<file path="src/rtl/modulo_time_counter.sv">
// Modulo time-field counter with run carry, load, and up/down setting.
// Press-and-hold auto-repeat; BCD digits decoded from the count.
module modulo_time_counter #(
    parameter int MODULUS       = 24,
    parameter int WIDTH         = 6,
    parameter int HOLD_DELAY    = 25000000,
    parameter int REPEAT_PERIOD = 5000000,
    parameter int TIMER_WIDTH   = 25
) (
    input  logic             clock,
    input  logic             reset_n,
    input  logic             enable,
    input  logic             setting,
    input  logic             up,
    input  logic             down,
    input  logic             load,
    input  logic [WIDTH-1:0] data,
    output logic [WIDTH-1:0] count,
    output logic             carry,
    output logic [3:0]       tens,
    output logic [3:0]       ones
);

    typedef enum logic [1:0] {IDLE, HOLD, REPEAT} phase_t;

    localparam logic [WIDTH:0]       MOD_EXT   = (WIDTH+1)'(MODULUS);
    localparam logic [WIDTH-1:0]     MAX       = WIDTH'(MODULUS - 1);
    localparam logic [TIMER_WIDTH-1:0] HOLD_LAST = TIMER_WIDTH'(HOLD_DELAY - 1);
    localparam logic [TIMER_WIDTH-1:0] REP_LAST  = TIMER_WIDTH'(REPEAT_PERIOD - 1);

    phase_t                 phase;
    logic [TIMER_WIDTH-1:0] timer;
    logic                   up_q;
    logic                   down_q;
    logic                   dir_up;

    logic             both;
    logic             held;
    logic             up_edge;
    logic             down_edge;
    logic             in_range;
    logic             data_ok;
    logic [WIDTH-1:0] count_inc;
    logic [WIDTH-1:0] count_dec;
    logic [WIDTH-1:0] step_val;

    assign both      = up && down;
    assign held      = dir_up ? up : down;
    assign up_edge   = up && !up_q && !down;
    assign down_edge = down && !down_q && !up;
    assign in_range  = {1'b0, count} < MOD_EXT;
    assign data_ok   = {1'b0, data} < MOD_EXT;
    assign count_inc = (count == MAX) ? '0 : count + WIDTH'(1);
    assign count_dec = (count == '0) ? MAX : count - WIDTH'(1);
    assign step_val  = dir_up ? count_inc : count_dec;

    always_ff @(posedge clock or negedge reset_n) begin
        if (!reset_n) begin
            count  <= '0;
            carry  <= 1'b0;
            up_q   <= 1'b0;
            down_q <= 1'b0;
            dir_up <= 1'b0;
            timer  <= '0;
            phase  <= IDLE;
        end else begin
            up_q   <= up;
            down_q <= down;
            carry  <= 1'b0;
            if (load) begin
                count <= data_ok ? data : '0;
                timer <= '0;
                phase <= IDLE;
            end else if (!in_range) begin
                count <= '0;
                timer <= '0;
                phase <= IDLE;
            end else if (setting) begin
                case (phase)
                    IDLE: begin
                        if (up_edge) begin
                            count  <= count_inc;
                            dir_up <= 1'b1;
                            timer  <= '0;
                            phase  <= HOLD;
                        end else if (down_edge) begin
                            count  <= count_dec;
                            dir_up <= 1'b0;
                            timer  <= '0;
                            phase  <= HOLD;
                        end
                    end
                    HOLD: begin
                        if (!held || both) begin
                            timer <= '0;
                            phase <= IDLE;
                        end else if (timer == HOLD_LAST) begin
                            count <= step_val;
                            timer <= '0;
                            phase <= REPEAT;
                        end else begin
                            timer <= timer + TIMER_WIDTH'(1);
                        end
                    end
                    REPEAT: begin
                        if (!held || both) begin
                            timer <= '0;
                            phase <= IDLE;
                        end else if (timer == REP_LAST) begin
                            count <= step_val;
                            timer <= '0;
                        end else begin
                            timer <= timer + TIMER_WIDTH'(1);
                        end
                    end
                    default: begin
                        timer <= '0;
                        phase <= IDLE;
                    end
                endcase
            end else begin
                timer <= '0;
                phase <= IDLE;
                if (enable) begin
                    count <= count_inc;
                    carry <= (count == MAX);
                end
            end
        end
    end

    // Widened so an out-of-range count still decodes without truncation.
    always_comb begin
        tens = 4'(32'(count) / 10);
        ones = 4'(32'(count) % 10);
    end

endmodule
</file>
<file path="config.mk">
export PLATFORM = asap7
export DESIGN_NAME = modulo_time_counter
export DESIGN_NICKNAME = d
export VERILOG_FILES = /design/src/rtl/modulo_time_counter.sv
export SDC_FILE = /design/constraint.sdc
export NUM_CORES = 1
export LEC_CHECK = 0
export BUFFER_PORTS_ARGS = -buffer_cell BUFx2_ASAP7_75t_R
export CAP_MARGIN = 20
export CORE_MARGIN = 1
export CORE_UTILIZATION = 30
export CORNER = WC
export DETAILED_ROUTE_END_ITERATION = 7
export SYNTH_ARGS = -nofsm -noshare
export SYNTH_HDL_FRONTEND = slang
export SYNTH_SLANG_ARGS = --single-unit
</file>
<file path="constraint.sdc">
# times in ps, capacitances in fF
create_clock -name clock -period 598 [get_ports clock]
set_input_delay 29.9 -clock clock [delete_from_list [all_inputs] [get_ports clock]]
set_output_delay 29.9 -clock clock [all_outputs]
set_load 1 [all_outputs]
</file>
Yosys cells after proc, flatten, opt, wreduce, memory -nomap -nowiden
Cells that the tools add are included.

Bits in registers: 37. Input port bits: 13. Output and inout bits: 15.

Add/sub/neg operators: 3. Divide/modulo/power cells: 2. Order comparisons: 2. Eq/ne operators: 14. Muxes and demuxes: 41. Bitwise operators: 1. Reduce and logical (&&, ||, !) cells: 17.

Operators by type and width (count): $mux W25 (9); $mux W6 (14); $pmux W25 S3 (1); $div A6 B4 Y32 const B (1); $mod A6 B4 Y32 const B (1); $add A25 B1 Y25 const B (1); $eq A25 B23 Y1 const B (1); $eq A25 B25 Y1 const B (1); $ne A5 B5 Y1 const B (5); $pmux W6 S3 (1); $mux W2 (8); $lt A6 B5 Y1 const B (2); $ne A6 B6 Y1 const B (2); $mux W1 (7); $reduce_and A7 Y1 (1); $add A6 B1 Y6 const B (1); $eq A6 B5 Y1 const B (1); $logic_not A6 Y1 (1); $ne A6 B3 Y1 const B (1); $pmux W2 S3 (1); $sub A6 B1 Y6 const B (1); $logic_and A1 B1 Y1 (5); $logic_not A1 Y1 (5); $reduce_and A5 Y1 (1); other kinds (8) (8).

Depth between registers and ports, before layout
Gate-level depths: netlist of run 1.

Depth in word-level cells: 9. Mapped depth: 9. Gate-level depth less buffers: 6.

Worst setup path after synthesis of run 1
Ideal clock, no wire load.

Kind: reg-to-reg. Start point: reg timer[2]. End point: reg timer[18]. Library setup time: 10.6 ps. Data arrival time: 523.0 ps. Required time: 587.4 ps. Setup slack: 64.5 ps. Stages on the path, launching flop included: 9. Clock period less this slack: 533.5 ps. Cell sequence: DFFASRHQNx1 OR5x1 OR2x2 BUFx6f OR3x1 OA21x2 OR3x2 OA211x2 BUFx6f.

Word-level cells in the longest chain between the ends: 7.

Ends and longest elaborated chain: start, declared (line 32) `logic [TIMER_WIDTH-1:0] timer;`; start signal, assigned (line 102) `timer <= timer + TIMER_WIDTH'(1);`; start signal, assigned (line 113) `timer <= timer + TIMER_WIDTH'(1);`; $add A25 B1 Y25 (tied with other cells) (line 102, 113); $mux W25, on equally long branches (line 109, 97); $mux W25, on equally long branches (line 106, 94); $pmux W25 S3 * (line 79) `case (phase)`; $mux W25 * (line 78) `end else if (setting) begin`; $mux W25 * (line 74) `end else if (!in_range) begin`; $mux W25 * (line 70) `if (load) begin`.

Every way passes the cells marked *; elsewhere a longest branch is shown, timed or not. A chain may end at the register's enable or synchronous reset.

Worst setup path in the final report of run 1
Start point: reg timer[4]. End point: reg timer[22].

Same word-level chain as after synthesis.

==> metrics.yaml, run 1 <==
routing:
  detail_route.iter0.violations: 91
  dr.pass1.iters: 4
  wl_m4_um: 51
  top_layer_used: "M5"
  wl_m3_um: 373
  drc: 0
  num_vias: 2899
  wire_per_inst_um: 1.699
  antenna_left: 0
  via_per_inst: 6.664
  wl_m2_um: 291
  wirelength_um: 739
placed_design:
  dp_hpwl_um: 573.2
  io_buffers: 24
  placed_cells: 420
  place.gp.congestion: 0.5347
sta:
  fin_skew_ps: 5.793
  slew_headroom_pct: 23.40
  fmax_ghz: 1.881
  setup_viol: 0
  period_minus_slack_ps: 531.7
  fin_tns_setup_ps: 0
  slew_violations: 0
  min_period_over_period_pct: 88.91
  worstMarginPinSlew_ps: 245.1
  hold_viol_final: 0
  rsz0062_at_grt: "false"
logic_synthesis:
  synth_seq_cells: 36
  synth_seq_area_share_pct: 36.07
  yosys_warnings: 1
  synthTopCellsByArea: "DFFASRHQNx1 36%, NAND2x1 4.9%, OR3x1 4.9%, AO21x1 4.6%, AND3x1 4.2%"
  synth_cell_types: 36
  synth_top_area_share_pct: 36.07
  synthCells: 287
  postSynthAreaPerCell_um2: 0.1318
  syn-cell-area_um2: 37.84
  synth_top_area_cell: "DFFASRHQNx1"
clocking:
  clock_path_buffers: 2
  cts-root-buf: "BUFx4"
  postCtsResizedCells: 0
  cts_buffers: 5
  cts_sinks: 36
  htreeDepth: 2
  tritoncts: "built"
  cts.reportedPaths.clkPinSlew_ps: 31
  insertion_delay_ps: 80
  postCtsHoldBufs: 7
  postCtsSetupBuffers: 0
setup_path:
  worst-r2r-cell-count: 6
  worst_ep_required_time_ps: 672
  cp-end-kind: "flop"
  cp_slowest_cell: "OR5x1"
  max_stage_delay_ps: 100
  path_cells: "OR5x1 > OR2x2 > OR3x1 > OA21x2 > OR3x2 > OA211x2"
  crit_fanout: 16
  critPathKind: "reg -> reg"
  rr_startpoint: "timer[4]"
  worstSetupStartpoint: "timer[4]"
  cp-start-kind: "flop"
  crit_arrival_ps: 606
run:
  maxCapViolations: 0
finish:
  syn2layout_area_growth_pct: 16.11
  fin_util_pct: 35.50
  layout_commonest_cell: "BUFx2"
  n_fill_cell: 602
  drive_gt1_share_pct: 27.76
  fin_nets: 365
  instances_no_fill: 435
  n_antenna_cell: 0
  final_cell_mix: "40 x BUFx2, 36 x DFFASRHQNx1, 36 x TIEHIx1"
status:
  outcome: "complete, no violations"
global_routing:
  grt-ovfl-total: 0
  grt_max_degree: 37
  grt_pass1_wl_um: 1230
  grt_pass1_vias: 2708
  grt_use_total_pct: 5.168
power:
  powerDensity_mw_per_mm2: 3790
  total_leakage_power_nw: 421.0
  vdd_drop_max_mv: 3.153
floorplan:
  dieArea_um2: 175.0
  fp.dieH_um: 13.23
  core_area_um2: 123.7
  ios: 28
  std_cell_rows: 41
  initial_core_util_pct: 30.58
  die_x_um: 13.23
hold_path:
  hold_path.startpoint: "data[5]"
  hold_depth: 4
  worstHoldPathType: "in -> reg"
-- per-stage QoR --
step	total power, mW	instance area (um2)	hold WS, ps	setup WS, ps
finish	0.1665	43.93	2.340	66.30
global route	0.1739	43.93	4.253	51.81
CTS	0.1675	43.93	2.363	66.61
detailed placement	0.1296	42.56	48.45	69.38
global placement	0.1296	42.56	48.51	74.48
floorplan	0.1120	39.45	1.652	64.45
-- cells by family after synthesis --
logic type      after synthesis  share of synthesized area, %
simple gates                117                         28.75
compound gates               70                         22.89
buf+inv                      53                         8.324
flops                        36                         36.07
xor+xnor                      8                         3.391
other cells                   2                        0.2312
fa+ha+maj                     1                        0.3468
-- area by class of cell --
class	instances	area [um2]	share of cell area (%)
tap	82	2.391	5.443
clock buffer	7	0.7873	1.792
clock inverter	1	0.07290	0.1659
tie	39	1.706	3.883
multi-input combinational	196	20.95	47.69
inverter	35	1.531	3.485
timing repair buffer	39	2.843	6.472
sequential	36	13.65	31.07
-- layer usage --
layer	GRT usage, %	vias up
M6	0	0
M7	0	-
M1	-	1112
M4	1.214	30
M3	10.94	163
M2	11.76	1594
M5	1.189	0
-- report_power, final --
part           total, mW  switching [mW]  leakage [nW]  internal (mW)
Combinational     0.0836          0.0412           338         0.0420
Clock             0.0373          0.0182          14.5         0.0191
Sequential        0.0456         0.00526          68.7         0.0403
-- flip-flops by register name, indices dropped and copies added (netlist names) --
register	flops
timer	25
up_q	1
count	5
down_q	1
carry	1
phase	2
dir_up	1
-- worst max-delay path, delay by kind of cell (launching register included) --
kind	cells	cell delay, ps
AND/OR/NAND/NOR	4	308
AO/OA/AOI/OAI	2	120
flip-flops	1	95
-- cell usage after synthesis, drive strengths merged --
| cell type | count |
|---|---|
| XNOR2 | 6 |
| OR4 | 12 |
| AOI22 | 6 |
| MAJ | 1 |
| OR3 | 22 |
| OA22 | 1 |
| OAI21 | 6 |
| NAND2 | 21 |
| TIEHI | 1 |
| XOR2 | 2 |
| OR5 | 9 |
| AND2 | 10 |
| AO32 | 2 |
| AO21 | 20 |
| OA33 | 1 |
| AO22 | 3 |
| TIELO | 1 |
| DFFASRHQN | 36 |
| AND4 | 8 |
| AOI21 | 2 |
| INV | 35 |
| OAI22 | 4 |
| OA21 | 11 |
| AO31 | 5 |
| NOR2 | 10 |
| AO33 | 1 |
| BUF | 18 |
| OR2 | 6 |
| NOR3 | 1 |
| AOI211 | 2 |
| AND3 | 18 |
| AO211 | 1 |
| OA211 | 5 |
-- final timing paths --
path,slack [ps],endpoint
max in group asynchronous,526,timer[4]
setup reg to reg,66,timer[22]
hold / removal,2,count[2]
setup / recovery,66,timer[22]
min in group asynchronous,17,timer[20]
hold reg to reg,105,timer[8]
(Power assumes the default switching activity.)
==> inputs of run 2 (changes only) <==
==> constraint.sdc (replaced) <==
# times in ps, capacitances in fF
create_clock -name clock -period 598 [get_ports clock]
set_input_delay 89.7 -clock clock [delete_from_list [all_inputs] [get_ports clock]]
set_output_delay 89.7 -clock clock [all_outputs]
set_load 1 [all_outputs]
==> run 2 against run 1 <==
Compared with the run above: worst setup slack got worse by 27 ps; fmax down 4.9%; final cell count fell by 1.6%; largest power group unchanged.
==> metrics.yaml, run 2 (synthesis results as in run 1) <==
setup_path:
  crit_arrival_ps: 469
  cp-start-kind: "flop"
  critPathKind: "reg -> out"
  crit_fanout: 9
  worst-r2r-cell-count: 6
  cp-end-kind: "output port"
  path_cells: "INVx1 > MAJx2 > AO22x1 > XNOR2x2 > BUFx2"
  max_stage_delay_ps: 132
  worst_ep_required_time_ps: 508
  worst-path-stages: 5
  cp_slowest_cell: "DFFASRHQNx1"
  critical_path.top_delay_family: "flip-flops"
  worst-path-buf-inv: 2
finish:
  multi_input_area_um2: 20.95
  seq_area_um2: 13.65
  fin_nets: 359
  fin_util_pct: 35.09
  n_fill_cell: 626
  syn2layout_area_growth_pct: 14.76
  largest_reg_flops: 25
  largest_register: "timer"
  final_cell_mix: "36 x DFFASRHQNx1, 36 x TIEHIx1, 35 x INVx1"
  reg.largest.list: "timer: 25 flops, count: 5 flops, phase: 2 flops"
  n_antenna_cell: 0
  drive_gt1_share_pct: 26.30
power:
  powerDensity_mw_per_mm2: 3798
  total_leakage_power_nw: 415.0
  p_total_uw: 164.9
  vdd_drop_max_mv: 2.681
global_routing:
  grt_pass1_wl_um: 1257
  grt_max_degree: 37
  grt-ovfl-total: 0
  grt_use_total_pct: 5.298
  grt_pass1_vias: 2727
clocking:
  postCtsResizedCells: 0
  htreeDepth: 2
  cts_buffers: 5
  postCtsHoldBufs: 0
  postCtsSetupBuffers: 0
  insertion_delay_ps: 79
  cts.reportedPaths.clkPinSlew_ps: 33
  clock_path_buffers: 2
  tritoncts: "built"
  cts-root-buf: "BUFx4"
  cts_sinks: 36
floorplan:
  fp.dieH_um: 13.23
  std_cell_rows: 41
  initial_core_util_pct: 30.58
  ios: 28
  dieArea_um2: 175.0
  core_area_um2: 123.7
  die_x_um: 13.23
routing:
  detail_route.iter0.violations: 74
  dr.pass1.iters: 4
  wl_m2_um: 294
  antenna_left: 0
  num_vias: 2852
  wl_m4_um: 56
  wl_m3_um: 379
  drc: 0
  wirelength_um: 755
  via_per_inst: 6.664
  wire_per_inst_um: 1.764
sta:
  rsz0062_at_grt: "false"
  slew_violations: 0
  hold_viol_final: 0
  fin_ws_ps: 39.10
  whs_ps: 19.93
  fmax_ghz: 1.789
  worstMarginPinSlew_ps: 244.0
  slew_headroom_pct: 23.75
  min_period_over_period_pct: 93.46
  fin_tns_setup_ps: 0
  period_minus_slack_ps: 558.9
  setup_viol: 0
  fin_skew_ps: 5.735
placed_design:
  io_buffers: 24
  place_ws_ps: 68.95
  dp_hpwl_um: 585.4
  place.gp.congestion: 0.5456
hold_path:
  worstHoldPathType: "in -> reg"
  hold_depth: 1
run:
  maxCapViolations: 0
status:
  outcome: "complete, no violations"
## run 2: cell type report
class	instances	area share, %
Tie cell	39	3.929
Timing Repair Buffer	33	5.541
Inverter	35	3.526
Multi-Input combinational cell	196	48.25
Clock buffer	7	1.813
Sequential cell	36	31.43
Tap cell	82	5.507
## run 2: where the power goes
group | total [mW] | leakage, nW | switching [mW] | internal, mW
clock | 0.0358 | 13.4 | 0.0172 | 0.0185
combinational | 0.0828 | 333 | 0.0407 | 0.0417
sequential | 0.0464 | 68.7 | 0.00603 | 0.0403
total | 0.165 | 415 | 0.0640 | 0.101
## run 2: final timing paths
check                             to  slack [ps]     start
hold / removal                down_q          20      down
setup reg to reg           timer[22]          63  timer[4]
setup / recovery             ones[1]          39  count[1]
max in group asynchronous   timer[7]         487   reset_n
min in group asynchronous  timer[16]          54   reset_n
hold reg to reg             count[2]         104  count[2]
## run 2: stage by stage
step	area (um2)	std cells
after floorplan	39.45	324
after global placement	42.63	421
after detailed placement	42.63	421
after CTS	43.42	428
after global routing	43.42	428
final	43.42	428
## run 2: metal layers
metal | GRT usage [%] | vias to the layer above | share of wire (%)
M4 | 1.394 | 31 | 7.4
M7 | 0 | - | 0
M2 | 12.30 | 1559 | 39
M3 | 10.73 | 163 | 50
M5 | 1.422 | 0 | 3.4
M6 | 0 | 0 | 0
M1 | - | 1099 | -
==> inputs of run 3 (changes only) <==
==> constraint.sdc (replaced) <==
# times in ps, capacitances in fF
create_clock -name clock -period 598 [get_ports clock]
set_input_delay 59.8 -clock clock [delete_from_list [all_inputs] [get_ports clock]]
set_output_delay 59.8 -clock clock [all_outputs]
set_load 1 [all_outputs]
==> run 3 against run 2 <==
Compared with the run above: flip-flop and latch count unchanged; utilization up 0.11 points; worst setup slack better by 24 ps; critical path depth up 1; wire length down 4.5%; sequential share of layout area down 0.095 points; highest routed layer unchanged; clock-buffer cell count unchanged.
==> metrics.yaml, run 3 (synthesis results as in run 1) <==
status:
  outcome: "complete, no violations"
finish:
  seq_area_um2: 13.65
  multi_input_area_um2: 20.95
  drive_gt1_share_pct: 26.72
  largest_reg_flops: 25
  n_fill_cell: 598
  fin_nets: 360
  syn2layout_area_growth_pct: 15.11
  fin_util_pct: 35.20
  n_antenna_cell: 0
  final_cell_mix: "36 x DFFASRHQNx1, 36 x TIEHIx1, 35 x INVx1, 35 x BUFx2"
  reg.largest.list: "timer: 25 flops, count: 5 flops, phase: 2 flops"
  largest_register: "timer"
  finalInstanceArea_um2: 43.55
floorplan:
  fp.dieH_um: 13.23
  core_area_um2: 123.7
  std_cell_rows: 41
  dieArea_um2: 175.0
  ios: 28
  initial_core_util_pct: 30.58
  die_x_um: 13.23
placed_design:
  io_buffers: 24
  placed_area_um2: 42.56
  place.gp.congestion: 0.5230
  place_ws_ps: 71.47
  dp_hpwl_um: 552
global_routing:
  grt-ovfl-total: 0
  grt_max_degree: 37
  grt_use_total_pct: 5.033
  grt_pass1_vias: 2603
  grt_pass1_wl_um: 1194
sta:
  fin_skew_ps: 5.933
  period_minus_slack_ps: 535.1
  fin_ws_ps: 62.88
  rsz0062_at_grt: "false"
  slew_violations: 0
  min_period_over_period_pct: 89.49
  hold_viol_final: 0
  slew_headroom_pct: 22.85
  fmax_ghz: 1.869
  fin_tns_setup_ps: 0
  worstMarginPinSlew_ps: 246.9
  setup_viol: 0
clocking:
  cts_sinks: 36
  cts_buffers: 5
  cts.reportedPaths.clkPinSlew_ps: 32
  insertion_delay_ps: 80
  tritoncts: "built"
  clock_path_buffers: 2
  cts-root-buf: "BUFx4"
  htreeDepth: 2
routing:
  wire_per_inst_um: 1.677
  dr.pass1.iters: 4
  detail_route.iter0.violations: 106
  num_vias: 2828
  wirelength_um: 721
  via_per_inst: 6.577
  drc: 0
  antenna_left: 0
power:
  total_leakage_power_nw: 415.7
  vdd_drop_max_mv: 2.883
  powerDensity_mw_per_mm2: 3796
hold_path:
  hold_path.startpoint: "enable"
  worstHoldPathType: "in -> reg"
setup_path:
  crit_arrival_ps: 610
  cp-end-kind: "flop"
  cp_slowest_cell: "OR5x1"
  critPathKind: "reg -> reg"
  path_cells: "OR5x1 > OR2x2 > OR3x1 > OA21x2 > OR3x2 > OA211x2"
  cp-start-kind: "flop"
  max_stage_delay_ps: 100
  worstSetupStartpoint: "timer[4]"
  crit_fanout: 16
  rr_startpoint: "timer[4]"
  worst_ep_required_time_ps: 673
run:
  maxCapViolations: 0
==> run 3: changes by cell type in the layout (fill, tap and decap cells not counted) <==
cell / previous run / this run
BUFx2: 34 / 35
INVx4: 0 / 1
BUFx8: 0 / 1
BUFx10: 1 / 0
==> run 3: what timing repair did <==
action                                 CTS  global route
setup buffers                            0             0
resized for setup                        0             0
hold buffers                             2             0
endpoints found under the hold margin    2             0
==> run 3: final cells by class <==
type,instances,share of cell area (%)
clock buffers,7,1.741
clock inverters,1,0.2009
inverters,35,3.515
multi-input cells,196,48.11
flip-flops and latches,36,31.34
well taps,82,5.490
tie cells,39,3.917
repair buffers,34,5.691
==> run 3: stage by stage <==
step	total power, mW	cells	hold WS (ps)
global route	0.1730	430	5.843
global placement	0.1298	420	78.05
finish	0.1653	430	7.289
detailed placement	0.1294	420	78.03
floorplan	0.1120	324	31.55
CTS	0.1664	430	7.100
==> run 3: critical path: cells and delay by family (launching register included) <==
| kind | cells | cell delay, ps |
|---|---|---|
| AO/OA/AOI/OAI | 2 | 121 |
| flip-flops | 1 | 97 |
| AND/OR/NAND/NOR | 4 | 307 |
==> run 3: path summary, 6_finish.rpt <==
| kind | end | slack [ps] | cells after the start |
|---|---|---|---|
| setup / recovery | timer[22] | 63 | 6 |
| hold / removal | carry | 7 | 2 |
| setup reg to reg | timer[22] | 63 | 6 |
| hold reg to reg | timer[8] | 105 | 1 |
| max in group asynchronous | count[1] | 518 | 1 |
| min in group asynchronous | timer[21] | 23 | 1 |
==> run 3: routing by layer <==
layer  global-route usage (%)  vias up  wire length (um)
M7                          0        -                 0
M6                          0        0                 0
M5                      1.142        0                21
M4                      1.484       25                54
M3                      10.45      135               364
M2                      11.42     1566               280
M1                          -     1102                 -
==> run 3: where the power goes <==
group          switching (mW)  internal, mW
Combinational          0.0410        0.0417
Clock                  0.0186        0.0181
Sequential            0.00523        0.0402
Total                  0.0648         0.100
